[src/rtl/uart_rx_multimode.sv]
`default_nettype none
// ============================================================================
// Module      : uart_rx_multimode
// Description : Parametrised UART receiver. Configurable data bits, parity,
//               stop bits and oversample rate, with a runtime baud divisor.
//               Uses majority-vote mid-bit sampling and rejects false starts.
//               Reports framing and parity errors. Output is a valid/ready
//               holding register with overrun detection.
//               Optional break detection: define UART_RX_BREAK_DETECT_EN.
// Revision    : 1.0 - initial release
// ============================================================================
module uart_rx_multimode #(
    parameter int DATA_BITS   = 8,
    parameter int PARITY_MODE = 0,
    parameter int STOP_BITS   = 1,
    parameter int OS_RATE     = 16,
    parameter int DIV_WIDTH   = 16
) (
    input  logic                 clk,
    input  logic                 rst,
    input  logic                 rx,
    input  logic [DIV_WIDTH-1:0] baud_div,
    output logic [DATA_BITS-1:0] data,
    output logic                 valid,
    input  logic                 ready,
    output logic                 frame_err,
    output logic                 parity_err,
    output logic                 overrun,
    output logic                 break_det
);

    localparam int c_os_w  = $clog2(OS_RATE);
    localparam int c_bit_w = $clog2(DATA_BITS);
    localparam logic [c_os_w-1:0]  c_os_mid   = c_os_w'(OS_RATE / 2);
    localparam logic [c_os_w-1:0]  c_os_last  = c_os_w'(OS_RATE - 1);
    localparam logic [c_bit_w-1:0] c_bit_last = c_bit_w'(DATA_BITS - 1);
    localparam logic               c_stop_last = 1'(STOP_BITS - 1);

    typedef enum logic [2:0] {
        ST_IDLE      = 3'd0,
        ST_START     = 3'd1,
        ST_DATA      = 3'd2,
        ST_PARITY    = 3'd3,
        ST_STOP      = 3'd4,
        ST_WAIT_IDLE = 3'd5
    } state_t;

    // Baud tick generator
    logic [DIV_WIDTH-1:0] tick_cnt_q, tick_cnt_d;
    logic [DIV_WIDTH-1:0] w_div_last;
    logic                 w_tick;

    // Synchroniser and vote history
    logic [1:0] sync_q, sync_d;
    logic [2:0] hist_q, hist_d;
    logic       w_rx_s, w_rx_v;

    // Frame FSM
    state_t               state_q, state_d;
    logic [c_os_w-1:0]    os_cnt_q, os_cnt_d;
    logic [c_bit_w-1:0]   bit_idx_q, bit_idx_d;
    logic                 stop_idx_q, stop_idx_d;
    logic [DATA_BITS-1:0] shreg_q, shreg_d;
    logic                 perr_pend_q, perr_pend_d;
    logic                 ferr_pend_q, ferr_pend_d;
    logic                 w_par_exp;
    logic                 w_commit;

    // Output holding register
    logic [DATA_BITS-1:0] data_q, data_d;
    logic                 valid_q, valid_d;
    logic                 ferr_q, ferr_d;
    logic                 perr_q, perr_d;
    logic                 ovr_q, ovr_d;

    // Counter wraps when it reaches (or has been left above) the last count
    always_comb begin
        w_div_last = (baud_div == '0) ? '0 : baud_div - DIV_WIDTH'(1);
        w_tick     = (tick_cnt_q >= w_div_last);
        tick_cnt_d = w_tick ? '0 : tick_cnt_q + DIV_WIDTH'(1);
    end

    // Two-flop synchroniser every clock; vote history shifts on ticks only
    always_comb begin
        sync_d = {sync_q[0], rx};
        w_rx_s = sync_q[1];
        hist_d = w_tick ? {hist_q[1:0], w_rx_s} : hist_q;
        w_rx_v = (hist_q[0] & hist_q[1]) | (hist_q[0] & hist_q[2]) | (hist_q[1] & hist_q[2]);
        w_par_exp = (^shreg_q) ^ (PARITY_MODE == 2);
    end

`ifdef UART_RX_BREAK_DETECT_EN
    logic ones_seen_q, ones_seen_d;
    logic brk_q, brk_d;
    logic w_break;
    logic w_break_frame;

    // Remember whether any data or parity sample of this frame was a 1
    always_comb begin
        ones_seen_d = ones_seen_q;
        if (w_tick && state_q == ST_IDLE) begin
            ones_seen_d = 1'b0;
        end else if (w_tick && (state_q == ST_DATA || state_q == ST_PARITY) &&
                     os_cnt_q == c_os_mid && w_rx_v) begin
            ones_seen_d = 1'b1;
        end
        w_break_frame = ~ones_seen_q & (ferr_pend_q | ~w_rx_v);
        brk_d         = w_break;
    end

    // Break tracking registers
    always_ff @(posedge clk or posedge rst) begin
        if (rst) begin
            ones_seen_q <= 1'b0;
            brk_q       <= 1'b0;
        end else begin
            ones_seen_q <= ones_seen_d;
            brk_q       <= brk_d;
        end
    end

    assign break_det = brk_q;
`else
    assign break_det = 1'b0;
`endif

    // Frame FSM next state; all sampling happens at mid-bit ticks
    always_comb begin
        state_d     = state_q;
        os_cnt_d    = os_cnt_q;
        bit_idx_d   = bit_idx_q;
        stop_idx_d  = stop_idx_q;
        shreg_d     = shreg_q;
        perr_pend_d = perr_pend_q;
        ferr_pend_d = ferr_pend_q;
        w_commit    = 1'b0;
`ifdef UART_RX_BREAK_DETECT_EN
        w_break     = 1'b0;
`endif
        if (w_tick) begin
            case (state_q)
                ST_IDLE: begin
                    if (!w_rx_s) begin
                        state_d     = ST_START;
                        os_cnt_d    = '0;
                        perr_pend_d = 1'b0;
                        ferr_pend_d = 1'b0;
                    end
                end
                ST_START: begin
                    os_cnt_d = os_cnt_q + c_os_w'(1);
                    if (os_cnt_q == c_os_mid && w_rx_v) begin
                        state_d = ST_IDLE;
                    end else if (os_cnt_q == c_os_last) begin
                        state_d   = ST_DATA;
                        bit_idx_d = '0;
                    end
                end
                ST_DATA: begin
                    os_cnt_d = os_cnt_q + c_os_w'(1);
                    if (os_cnt_q == c_os_mid) begin
                        shreg_d = {w_rx_v, shreg_q[DATA_BITS-1:1]};
                    end
                    if (os_cnt_q == c_os_last) begin
                        if (bit_idx_q == c_bit_last) begin
                            state_d    = (PARITY_MODE != 0) ? ST_PARITY : ST_STOP;
                            stop_idx_d = 1'b0;
                        end else begin
                            bit_idx_d = bit_idx_q + c_bit_w'(1);
                        end
                    end
                end
                ST_PARITY: begin
                    os_cnt_d = os_cnt_q + c_os_w'(1);
                    if (os_cnt_q == c_os_mid && (w_rx_v != w_par_exp)) begin
                        perr_pend_d = 1'b1;
                    end
                    if (os_cnt_q == c_os_last) begin
                        state_d    = ST_STOP;
                        stop_idx_d = 1'b0;
                    end
                end
                ST_STOP: begin
                    os_cnt_d = os_cnt_q + c_os_w'(1);
                    if (os_cnt_q == c_os_mid) begin
                        if (!w_rx_v) begin
                            ferr_pend_d = 1'b1;
                        end
                        // Finish at the last stop mid-sample so a back-to-back start edge is seen
                        if (stop_idx_q == c_stop_last) begin
`ifdef UART_RX_BREAK_DETECT_EN
                            if (w_break_frame) begin
                                w_break = 1'b1;
                                state_d = ST_WAIT_IDLE;
                            end else begin
                                w_commit = 1'b1;
                                state_d  = ST_IDLE;
                            end
`else
                            w_commit = 1'b1;
                            state_d  = ST_IDLE;
`endif
                        end
                    end else if (os_cnt_q == c_os_last) begin
                        stop_idx_d = stop_idx_q + 1'b1;
                    end
                end
                ST_WAIT_IDLE: begin
                    if (w_rx_v) begin
                        state_d = ST_IDLE;
                    end
                end
                default: begin
                    state_d = ST_IDLE;
                end
            endcase
        end
    end

    // Holding register: a commit always wins, consumption clears valid otherwise
    always_comb begin
        data_d  = data_q;
        valid_d = valid_q;
        ferr_d  = ferr_q;
        perr_d  = perr_q;
        ovr_d   = 1'b0;
        if (valid_q && ready) begin
            valid_d = 1'b0;
        end
        if (w_commit) begin
            data_d  = shreg_q;
            ferr_d  = ferr_pend_q | ~w_rx_v;
            perr_d  = perr_pend_q;
            valid_d = 1'b1;
            ovr_d   = valid_q & ~ready;
        end
    end

    // State registers
    always_ff @(posedge clk or posedge rst) begin
        if (rst) begin
            tick_cnt_q  <= '0;
            sync_q      <= 2'b11;
            hist_q      <= 3'b111;
            state_q     <= ST_IDLE;
            os_cnt_q    <= '0;
            bit_idx_q   <= '0;
            stop_idx_q  <= 1'b0;
            shreg_q     <= '0;
            perr_pend_q <= 1'b0;
            ferr_pend_q <= 1'b0;
            data_q      <= '0;
            valid_q     <= 1'b0;
            ferr_q      <= 1'b0;
            perr_q      <= 1'b0;
            ovr_q       <= 1'b0;
        end else begin
            tick_cnt_q  <= tick_cnt_d;
            sync_q      <= sync_d;
            hist_q      <= hist_d;
            state_q     <= state_d;
            os_cnt_q    <= os_cnt_d;
            bit_idx_q   <= bit_idx_d;
            stop_idx_q  <= stop_idx_d;
            shreg_q     <= shreg_d;
            perr_pend_q <= perr_pend_d;
            ferr_pend_q <= ferr_pend_d;
            data_q      <= data_d;
            valid_q     <= valid_d;
            ferr_q      <= ferr_d;
            perr_q      <= perr_d;
            ovr_q       <= ovr_d;
        end
    end

    assign data       = data_q;
    assign valid      = valid_q;
    assign frame_err  = ferr_q;
    assign parity_err = perr_q;
    assign overrun    = ovr_q;

endmodule
`default_nettype wire

[config.mk]
export PLATFORM = asap7
export DESIGN_NAME = uart_rx_multimode
export DESIGN_NICKNAME = d
export VERILOG_FILES = /design/src/rtl/uart_rx_multimode.sv
export SDC_FILE = /design/constraint.sdc
export NUM_CORES = 1
export LEC_CHECK = 0
export BUFFER_PORTS_ARGS = -buffer_cell BUFx4_ASAP7_75t_R
export CORE_MARGIN = 1
export CORE_UTILIZATION = 45
export CORNER = WC
export DETAILED_ROUTE_END_ITERATION = 12
export GPL_TIMING_DRIVEN = 0
export SYNTH_ARGS = -nofsm -noshare
export SYNTH_HDL_FRONTEND = slang
export SYNTH_SLANG_ARGS = --single-unit
[constraint.sdc]
# times in ps, capacitances in fF
create_clock -name clk -period 1760 [get_ports clk]
set_clock_uncertainty 10 [all_clocks]
set_input_delay 88 -clock clk [delete_from_list [all_inputs] [get_ports clk]]
set_output_delay 88 -clock clk [all_outputs]
set_load 2 [all_outputs]
Word-level counts from Yosys, hierarchy flattened --
Cells that the tools add are included.
Word-level totals: register bits 54, input bits 20, output and inout bits 13, logic and storage cells 112
Operators by class: $add $sub $neg 5, $lt $le $gt $ge 1, eq/ne operators 24, multiplexer cells 38, bitwise logic cells 9, reductions and logical operators 20
Operator list (number):
- $mux W3 | 13
- $mux W16 | 2
- $ne A2 B2 Y1 const B | 14
- $pmux W3 S6 | 1
- $add A16 B1 Y16 const B | 1
- $ge A16 B16 Y1 | 1
- $logic_not A16 Y1 | 1
- $mux W1 | 16
- $sub A16 B1 Y16 const B | 1
- $reduce_bool A2 Y1 | 5
- $eq A3 B3 Y1 const B | 3
- $reduce_and A9 Y1 | 1
- $eq A4 B4 Y1 const B | 2
- $pmux W4 S2 | 1
- $reduce_xor A8 Y1 | 1
- $reduce_and A7 Y1 | 1
- $eq A3 B2 Y1 const B | 2
- $pmux W3 S2 | 1
- $reduce_and A3 Y1 | 2
- $reduce_and A6 Y1 | 1
- $reduce_and A5 Y1 | 1
- $add A4 B1 Y4 const B | 1
- $and A1 B1 Y1 | 4
- $mux W4 | 1
- other kinds (14) | 20

Depth between registers and ports, before layout --
Gate-level depths: netlist (run 1).
depth in word-level cells 7, depth in mapped cells 13

Worst setup path after synthesis (run 1) --
OpenSTA, ideal clock, no wires.
kind in2reg, from input baud_div[5], to register bit_idx_q[2], arrival time 638.6 ps, data required time 1712.4 ps, path slack 1073.8 ps, cell stages on the path 13, buffers on the path 4, path through BUFx6f OR4x1 BUFx6f OR2x6 OR4x1 AND3x1 OR4x1 OA211x2 AO21x1 BUFx6f BUFx12f AO32x1 AOI21x1
On the way: cells in the longest elaborated chain, start to end 4, elaborated cells between the ends (all ways) 5, those cells by class add/sub (1); order compare (1); mux (1); reduce/logical (2)
RTL lines:
- start: declaration | RTL line 22 | input logic [DIV_WIDTH-1:0] baud_div,
- $sub A16 B1 Y16 / $logic_not A16 Y1 (equally long branches) | RTL line 78 | w_div_last = (baud_div == '0) ? '0 : baud_div - DIV_WIDTH'(1);
- $mux W16 * | RTL line 78
- $ge A16 B16 Y1 * | RTL line 79 | w_tick = (tick_cnt_q >= w_div_last);
- $reduce_and A6 Y1 (no source line) *
- end signal: assignment | RTL line 263 | bit_idx_q <= bit_idx_d;
- end: declaration | RTL line 61 | logic [c_bit_w-1:0] bit_idx_q, bit_idx_d;
Every way passes the cells marked *; elsewhere a longest branch is shown, timed or not. A chain may end at the register's enable or synchronous reset.

Worst setup path after layout (run 1) --
from register tick_cnt_q[0], to register tick_cnt_q[15]
On the way: cells in the longest elaborated chain, start to end 2, elaborated cells between the ends (all ways) 3, those cells by class add/sub (1); order compare (1); mux (1)
RTL lines:
- start: declaration | RTL line 49 | logic [DIV_WIDTH-1:0] tick_cnt_q, tick_cnt_d;
- start signal: assignment | RTL line 258 | tick_cnt_q <= tick_cnt_d;
- $add A16 B1 Y16 / $ge A16 B16 Y1 (equally long branches) | RTL line 80, 79
- $mux W16 * | RTL line 80 | tick_cnt_d = w_tick ? '0 : tick_cnt_q + DIV_WIDTH'(1);
- via tick_cnt_d[15] | RTL line 49
Mark *: on every way through the listed nets, which the timed path passes. The rest lies on a longest branch.

==> impl_metrics.toml, run 1 <==
[run_status]
status = "completed"

[global_routing]
grt_max_degree = 26
grt_pass1_vias = 3803
grt_pass1_wl_microns = 1700
grtUsageTotal_pct = 7.11
grt_overflow = 0

[drt]
wl_per_cell_microns = 1.63
route.m4.wl_microns = 43
num_vias = 4088
viasPerCell = 6.76
wl_m3_microns = 515
wl_m2_microns = 406
dr.pass1.iters = 4
drcViolationCount = 0
highest_layer = "M5"
drtAntennaViolNets = 0
routed_wl_microns = 989
drtIter0Drc = 84

[pwr]
p_clk_share_pct = 28.7
vdd.ir_drop.worst_mv = 0.839
power_density_nw_per_um2 = 871
power_frac_comb_pct = 27.6
p_leak_nw = 760
p_seq_share_pct = 43.7
p_sw_share_pct = 30.5
p_int_uw = 39.3
power_switching_uw = 17.6

[worst_setup_path]
slowest_stage = "DFFASRHQNx1"
rr_endpoint = "tick_cnt_q[15]"
path_buf_inv = 0
path_class = "flop to flop"
path_cells = "OR4x1 -> OR2x2 -> OR4x1 -> OR3x1 -> OR2x2 -> OR3x1 -> OR3x1 -> XOR2x2 -> AND2x2"
cp_max_fo = 7
r2r_cells = 9
cp.required_ps = 1809
arrival_ps = 742
r2r_start = "tick_cnt_q[0]"
cp_slowest_stage_delay_ps = 137
r2r_slack_ps = 1067
cp_top_family = "simple AND/OR/NAND/NOR gates"
cp-end-kind = "flop"
crit_top_cell = "OR3x1"
start_kind = "flop"

[logic_synthesis]
synth_area_per_cell_sq_um = 0.132
synth_compound_area_share_pct = 21.1
ys.flop_type = "DFFASRHQNx1"
syn_area_sq_um = 56.8
yosys.area.top_type = "DFFASRHQNx1"
synthAdderAreaFrac_pct = 0.693
synth_comb_area_leader = "simple AND/OR/NAND/NOR gates"
ys_seq_elements = 54
syn_inst = 429
ys_seq_area_share_pct = 36.0
synthSimpleGateAreaFrac_pct = 28.5
synth_area_leaders = "DFFASRHQNx1 (36%), AOI21x1 (5.5%), AND3x1 (5.2%), OA21x2 (4.1%), NAND2x1 (4.0%)"
synth-xor-area-share_pct = 5.08
synth_most_common_cell = "DFFASRHQNx1"
ys_top_cells_by_count = "DFFASRHQNx1 (54), INVx1 (50), AND3x1 (34)"
yosysWarnings = 1
synth.distinct_cells = 42
synth_top_area_share_pct = 36.0
synthArstFlopShare_pct = 100

[place]
port_buffers = 28
dp_hpwl_microns = 773
pre_cts_slack_ps = 1010
place_congestion = 0.525

[cts]
clockBufferDepth = 2
cts_inserted_buffers = 5
clk_pin_slew_worst_paths_ps = 44
cts_tree = "done"
insertion_delay_ps = 86
cts_sinks = 54
h-tree-depth = 2
clock-root-buffer = "BUFx4"
cts_resized = 0

[hold_path]
hold_end = "sync_q[0]"
min_from = "rx"
hp-class = "primary input to flop"
hold_path_depth = 2

[final_layout]
area_delta_synth_final_pct = 16.6
fillers = 695
drive_above_1_share_pct = 30.8
final_nets = 542
antenna_cells = 0

[timing]
hold_violations = 0
setup_viol = 0
slew_headroom_pct = 58.5
clock.fmax_mhz = 1440
slew_violations = 0
rsz0062_at_grt = "no"
tightest_slew_ps = 133
fin_setup_tns_ps = 0
post-route-period-util_pct = 39.4
fin_ws_ps = 1067
fin_crit_ps = 693

[floorplanning]
die_h_microns = 13.2
dieArea_sq_um = 175
fp-row-count = 41
start_util_pct = 45.9
die_w_microns = 13.2
io_pins = 33
core_sq_um = 124

[flow_run]
maxCapViolations = 0
-- power groups by stage --
| stage | Clock, mW | Combinational (mW) | Sequential [mW] |
|---|---|---|---|
| finish | 0.0166 | 0.0159 | 0.0252 |
| CTS | 0.0170 | 0.0159 | 0.0252 |
| global route | 0.0177 | 0.0168 | 0.0254 |
| floorplan | 0 | 0.0133 | 0.0258 |
| global placement | 0 | 0.0152 | 0.0260 |
| detailed placement | 0 | 0.0159 | 0.0259 |
-- cells by family (layout without fill, tap and decap cells) --
| logic type | after synthesis | after routing |
|---|---|---|
| flops | 54 | 54 |
| compound gates | 106 | 106 |
| buf+inv | 77 | 118 |
| fa+ha+maj | 3 | 3 |
| xor+xnor | 18 | 18 |
| simple gates | 169 | 169 |
| other cells | 2 | 55 |
-- worst max path at each step --
| stage | to | slack (ps) | depth (start not counted) | startpoint |
|---|---|---|---|---|
| after floorplan | bit_idx_q[2] | 1074 | 13 | baud_div[5] |
| after global placement | perr_pend_q | 1009 | 14 | baud_div[2] |
| after detailed placement | perr_pend_q | 1010 | 14 | baud_div[2] |
| after CTS | tick_cnt_q[15] | 1067 | 9 | tick_cnt_q[0] |
| after global routing | tick_cnt_q[15] | 1050 | 9 | tick_cnt_q[0] |
| final | tick_cnt_q[15] | 1067 | 9 | tick_cnt_q[0] |
-- cells in the final DEF, fill, tap and decap left out, types with 20 or more instances in the layout --
cell         instances
BUFx4               33
AOI21x1             27
OA21x2              23
BUFx2               20
TIEHIx1             54
INVx1               49
OR3x1               22
NAND2x1             26
DFFASRHQNx1         54
AND3x1              34
-- per-layer routing --
| metal | global-route usage (%) | vias to the layer above |
|---|---|---|
| M5 | 1.89 | 0 |
| M6 | 0 | 0 |
| M1 | - | 1633 |
| M2 | 16.5 | 2302 |
| M4 | 1.33 | 20 |
| M3 | 15.0 | 133 |
| M7 | 0 | - |
-- layout make-up --
cell class | instances | area (sq um) | share of cell area, %
tie | 55 | 2.41 | 3.63
clock buffer | 7 | 0.889 | 1.34
sequential | 54 | 20.5 | 30.9
inverter | 50 | 2.22 | 3.35
multi-input combinational | 296 | 31.5 | 47.5
tap | 82 | 2.39 | 3.61
timing repair buffer | 33 | 3.72 | 5.61
clock inverter | 1 | 0.0875 | 0.132
buffer | 27 | 2.61 | 3.94
-- flip-flops by register name, summed over array words and instances (netlist names) --
register     flops
stop_idx_q       1
state_q          3
valid            1
data             8
hist_q           3
os_cnt_q         4
sync_q           2
shreg_q          8
perr_pend_q      1
tick_cnt_q      16
frame_err        1
ferr_pend_q      1
bit_idx_q        3
parity_err       1
overrun          1
-- metrics by stage --
| step | util [%] | hold slack, ps | cells | power, mW | instance area (sq um) |
|---|---|---|---|---|---|
| 2_1_floorplan | - | 57.2 | 482 | 0.0390 | 59.1 |
| 3_3_place_gp | 52.0 | 58.2 | 592 | 0.0413 | 64.4 |
| 3_5_place_dp | 52.6 | 59.1 | 594 | 0.0418 | 65.1 |
| 4_1_cts | 53.4 | 2.47 | 603 | 0.0581 | 66.1 |
| 5_1_grt | 53.5 | 19.0 | 605 | 0.0599 | 66.3 |
| 6_report | 53.5 | 24.4 | 605 | 0.0577 | 66.3 |
-- repair_timing --
action                    CTS  global route
setup buffers               0             0
hold buffers                1             2
hold endpoints to repair    1             3
(Power assumes the default switching activity.)
==> inputs of run 2 (changes only) <==
==> constraint.sdc (replaced) <==
# times in ps, capacitances in fF
create_clock -name clk -period 720 [get_ports clk]
set_clock_uncertainty 10 [all_clocks]
set_input_delay 36 -clock clk [delete_from_list [all_inputs] [get_ports clk]]
set_output_delay 36 -clock clk [all_outputs]
set_load 2 [all_outputs]
==> run 2 against run 1 <==
- critical path depth unchanged
- via count increased by 0.76%
- hold slack got worse by 17 ps
- core utilization grew 0.29 points
- sequential share of layout area decreased by 0.17 points
- highest routed layer unchanged
==> impl_metrics.toml, run 2 (same netlist as run 1, synthesis figures left out) <==
[cts]
clockBufferDepth = 2
h-tree-depth = 2
clock-root-buffer = "BUFx4"
cts_setup_buffers = 0
cts_inserted_buffers = 5
hold_buffers = 8
cts_sinks = 54
cts_resized = 0
clk_pin_slew_worst_paths_ps = 44
cts_tree = "done"
insertion_delay_ps = 86

[drt]
routed_wl_microns = 990
wl_per_cell_microns = 1.62
dr.pass1.iters = 3
viasPerCell = 6.75
wl_m2_microns = 406
drcViolationCount = 0
route.m4.wl_microns = 46
num_vias = 4119
drtAntennaViolNets = 0
drtIter0Drc = 93
highest_layer = "M5"
wl_m3_microns = 514

[floorplanning]
die_h_microns = 13.2
dieArea_sq_um = 175
fp-row-count = 41
io_pins = 33
core_sq_um = 124
start_util_pct = 45.9
die_w_microns = 13.2

[timing]
hold_violations = 0
post-route-period-util_pct = 96.2
slew_violations = 0
slew_headroom_pct = 58.6
rsz0062_at_grt = "no"
clock.fmax_mhz = 1440
fin_crit_ps = 693
holdWs_ps = 7.55
tightest_slew_ps = 132
setup_viol = 0
fin_setup_tns_ps = 0
fin_ws_ps = 27.5

[worst_setup_path]
start_kind = "flop"
cp_max_fo = 7
path_class = "flop to flop"
cp-end-kind = "flop"
r2r_slack_ps = 27
arrival_ps = 742
cp.required_ps = 770

[final_layout]
final_cell_mix = "DFFASRHQNx1 (54), TIEHIx1 (54), INVx1 (49), AND3x1 (34), BUFx4 (33)"
fin_cells = 610
largest_register_ffs = 16
final_nets = 547
top_register = "tick_cnt_q"
utilization_pct = 53.8
fillers = 695
antenna_cells = 0
drive_above_1_share_pct = 31.4
area_delta_synth_final_pct = 17.2

[global_routing]
grt_pass1_vias = 3837
grt_overflow = 0
grt_pass1_wl_microns = 1710
grtUsageTotal_pct = 7.16
grt_max_degree = 26

[place]
place_inst = 594
pre_cts_slack_ps = 22.5
dp_hpwl_microns = 773
place_congestion = 0.525
port_buffers = 28

[run_status]
status = "completed"

[hold_path]
hp-class = "primary input to asynchronous set/reset pin"

[flow_run]
maxCapViolations = 0

[pwr]
vdd.ir_drop.worst_mv = 2.05
p_leak_nw = 766
power_density_nw_per_um2 = 2110
-- run 2: cell count changes in the layout (fill, tap and decap cells not counted), sizes merged --
cell / before / now
BUF: 67 / 72
-- run 2: stage by stage --
stage | cell area, sq um | power [mW]
finish | 66.6 | 0.140
global route | 66.6 | 0.146
CTS | 66.6 | 0.141
detailed placement | 65.1 | 0.101
global placement | 64.4 | 0.0998
floorplan | 59.1 | 0.0944
-- run 2: area by class of cell --
class / count / area, sq um / share of cell area, %
Multi-Input combinational cell: 296 / 31.5 / 47.2
Sequential cell: 54 / 20.5 / 30.7
Timing Repair Buffer: 38 / 4.08 / 6.13
Buffer: 27 / 2.61 / 3.92
Tie cell: 55 / 2.41 / 3.61
Tap cell: 82 / 2.39 / 3.59
Inverter: 50 / 2.22 / 3.33
Clock buffer: 7 / 0.889 / 1.34
Clock inverter: 1 / 0.0875 / 0.131
-- run 2: power breakdown --
group,switching (mW),total (mW),internal (mW)
logic,0.0176,0.0383,0.0201
clock network,0.0219,0.0406,0.0187
registers,0.00378,0.0615,0.0576
-- run 2: worst max-delay path, cell delays in order (launching register included) --
cell and delay (ps):
DFFASRHQNx1 137, OR4x1 80, OR2x2 52, OR4x1 76, OR3x1 61, OR2x2 49
OR3x1 62, OR3x1 57, XOR2x2 52, AND2x2 28
-- run 2: final timing paths --
check                                       to     startpoint  cells past startpoint
worst max-delay path            tick_cnt_q[15]  tick_cnt_q[0]                      9
worst min-delay path                shreg_q[2]            rst                      4
worst max register to register  tick_cnt_q[15]  tick_cnt_q[0]                      9
worst min register to register       sync_q[1]      sync_q[0]                      1
max in group asynchronous            sync_q[1]            rst                      6
min in group clk                       overrun          ready                      5
-- run 2: routing by layer --
metal | track usage [%] | vias up
M7 | 0 | -
M4 | 1.33 | 20
M2 | 16.6 | 2324
M6 | 0 | 0
M5 | 1.89 | 0
M3 | 15.1 | 132
M1 | - | 1643
==> inputs of run 3 (changes only) <==
--- a/config.mk
+++ b/config.mk
@@ -6,7 +6,7 @@
 export NUM_CORES = 1
 export LEC_CHECK = 0
 export BUFFER_PORTS_ARGS = -buffer_cell BUFx4_ASAP7_75t_R
-export CORE_MARGIN = 1
+export CORE_MARGIN = 2
 export CORE_UTILIZATION = 45
 export CORNER = WC
 export DETAILED_ROUTE_END_ITERATION = 12
==> constraint.sdc (replaced) <==
# times in ps, capacitances in fF
create_clock -name clk -period 810 [get_ports clk]
set_clock_uncertainty 10 [all_clocks]
set_input_delay 40.5 -clock clk [delete_from_list [all_inputs] [get_ports clk]]
set_output_delay 40.5 -clock clk [all_outputs]
set_load 2 [all_outputs]
==> run 3 against run 2 <==
- hold slack worse by 1.0 ps
- setup slack better by 88 ps
- highest routed layer unchanged
- total power is 12% lower
- via count is 1.6% lower
- count of clock-buffer cells in the layout is 1 lower
- sequential share of layout area is 0.094 points higher
- global-route usage is 1.6 points lower
==> impl_metrics.toml, run 3 (same netlist as run 1, synthesis figures left out) <==
[final_layout]
drive_above_1_share_pct = 31.3
final_nets = 546
stdcell_area_sq_um = 66.4
antenna_cells = 0
largest_register_ffs = 16
area_delta_synth_final_pct = 16.9
utilization_pct = 53.7
top_register = "tick_cnt_q"
final_cell_mix = "DFFASRHQNx1 (54), TIEHIx1 (54), INVx1 (49), AND3x1 (34), BUFx4 (33)"

[global_routing]
grt_pass1_vias = 3822
grt_max_degree = 26
grtUsageTotal_pct = 5.52
grt_pass1_wl_microns = 1750
grt_overflow = 0

[timing]
tightest_slew_ps = 128
rsz0062_at_grt = "no"
fin_ws_ps = 116
setup_viol = 0
hold_violations = 0
clock.fmax_mhz = 1440
slew_violations = 0
slew_headroom_pct = 59.9
fin_setup_tns_ps = 0
post-route-period-util_pct = 85.7
fin_crit_ps = 694

[hold_path]
hp-class = "primary input to flop"

[worst_setup_path]
path_cells = "OR4x1 -> OR2x2 -> OR4x1 -> OR3x1 -> OR2x2 -> OR3x1 -> OR3x1 -> XOR2x2 -> AND2x2"
cp_max_fo = 7
slowest_stage = "DFFASRHQNx1"
cp.required_ps = 861
arrival_ps = 745
path_class = "flop to flop"
crit_top_cell = "OR3x1"
cp-end-kind = "flop"
cp_slowest_stage_delay_ps = 137
start_kind = "flop"

[place]
pre_cts_slack_ps = 101
port_buffers = 28
place_area_sq_um = 65.0
place_congestion = 0.541
dp_hpwl_microns = 800

[drt]
dr.pass1.iters = 4
wl_m3_microns = 517
wl_per_cell_microns = 1.67
drcViolationCount = 0
viasPerCell = 6.66
num_vias = 4054
drtAntennaViolNets = 0
drtIter0Drc = 127
wl_m2_microns = 408
route.m4.wl_microns = 60
routed_wl_microns = 1020

[cts]
h-tree-depth = 2
insertion_delay_ps = 89
cts_tree = "done"
clockBufferDepth = 2
cts_setup_buffers = 0
hold_buffers = 7
cts_resized = 0
clock-root-buffer = "BUFx4"
cts_sinks = 54
cts_inserted_buffers = 5
clk_pin_slew_worst_paths_ps = 49

[floorplanning]
dieArea_sq_um = 232
io_pins = 33
die_h_microns = 15.2
core_sq_um = 124
start_util_pct = 45.9
fp-row-count = 41
die_w_microns = 15.2

[pwr]
vdd.ir_drop.worst_mv = 1.52
p_leak_nw = 761
power_density_nw_per_um2 = 1860
power.total_uw = 123

[flow_run]
maxCapViolations = 0

[run_status]
status = "completed"
[run 3: final timing paths]
kind / start / to / slack (ps) / depth (start not counted)
worst min-delay path: ready / valid / 7 / 4
worst max-delay path: tick_cnt_q[0] / tick_cnt_q[15] / 116 / 9
worst max register to register: tick_cnt_q[0] / tick_cnt_q[15] / 116 / 9
worst min register to register: sync_q[0] / sync_q[1] / 57 / 1
min in group asynchronous: rst / shreg_q[2] / 8 / 4
max in group asynchronous: rst / sync_q[1] / 645 / 6
[run 3: cell type report]
cell class | instances | area (sq um)
fill | 701 | 57.3
multi-input combinational | 296 | 31.5
sequential | 54 | 20.5
timing repair buffer | 37 | 3.95
buffer | 27 | 2.61
tie | 55 | 2.41
tap | 82 | 2.39
inverter | 50 | 2.22
clock buffer | 6 | 0.714
clock inverter | 2 | 0.190
[run 3: layer usage]
layer | vias up | global-route usage [%] | part of all wire [%]
M7 | - | 0 | 0
M6 | 0 | 0 | 0
M5 | 0 | 1.68 | 3.1
M4 | 30 | 1.43 | 5.9
M3 | 131 | 11.6 | 51
M2 | 2252 | 12.1 | 40
M1 | 1641 | - | -
[run 3: power by group]
group	internal, mW	total [mW]	switching (mW)
Combinational	0.0178	0.0341	0.0156
Sequential	0.0512	0.0547	0.00341
Clock	0.0140	0.0346	0.0206
Total	0.0830	0.123	0.0396
[run 3: worst max-delay path: cells and delay by family, from the launching register on]
kind / cells / cell delay, ps
flip-flops: 1 / 137
XOR/XNOR: 1 / 53
AND/OR/NAND/NOR: 8 / 465
[run 3: through the flow]
stage / hold slack [ps] / instances
after floorplan: 11.6 / 482
after global placement: 49.1 / 592
after detailed placement: 49.2 / 594
after CTS: 4.26 / 609
after global routing: 2.92 / 609
final: 6.54 / 609
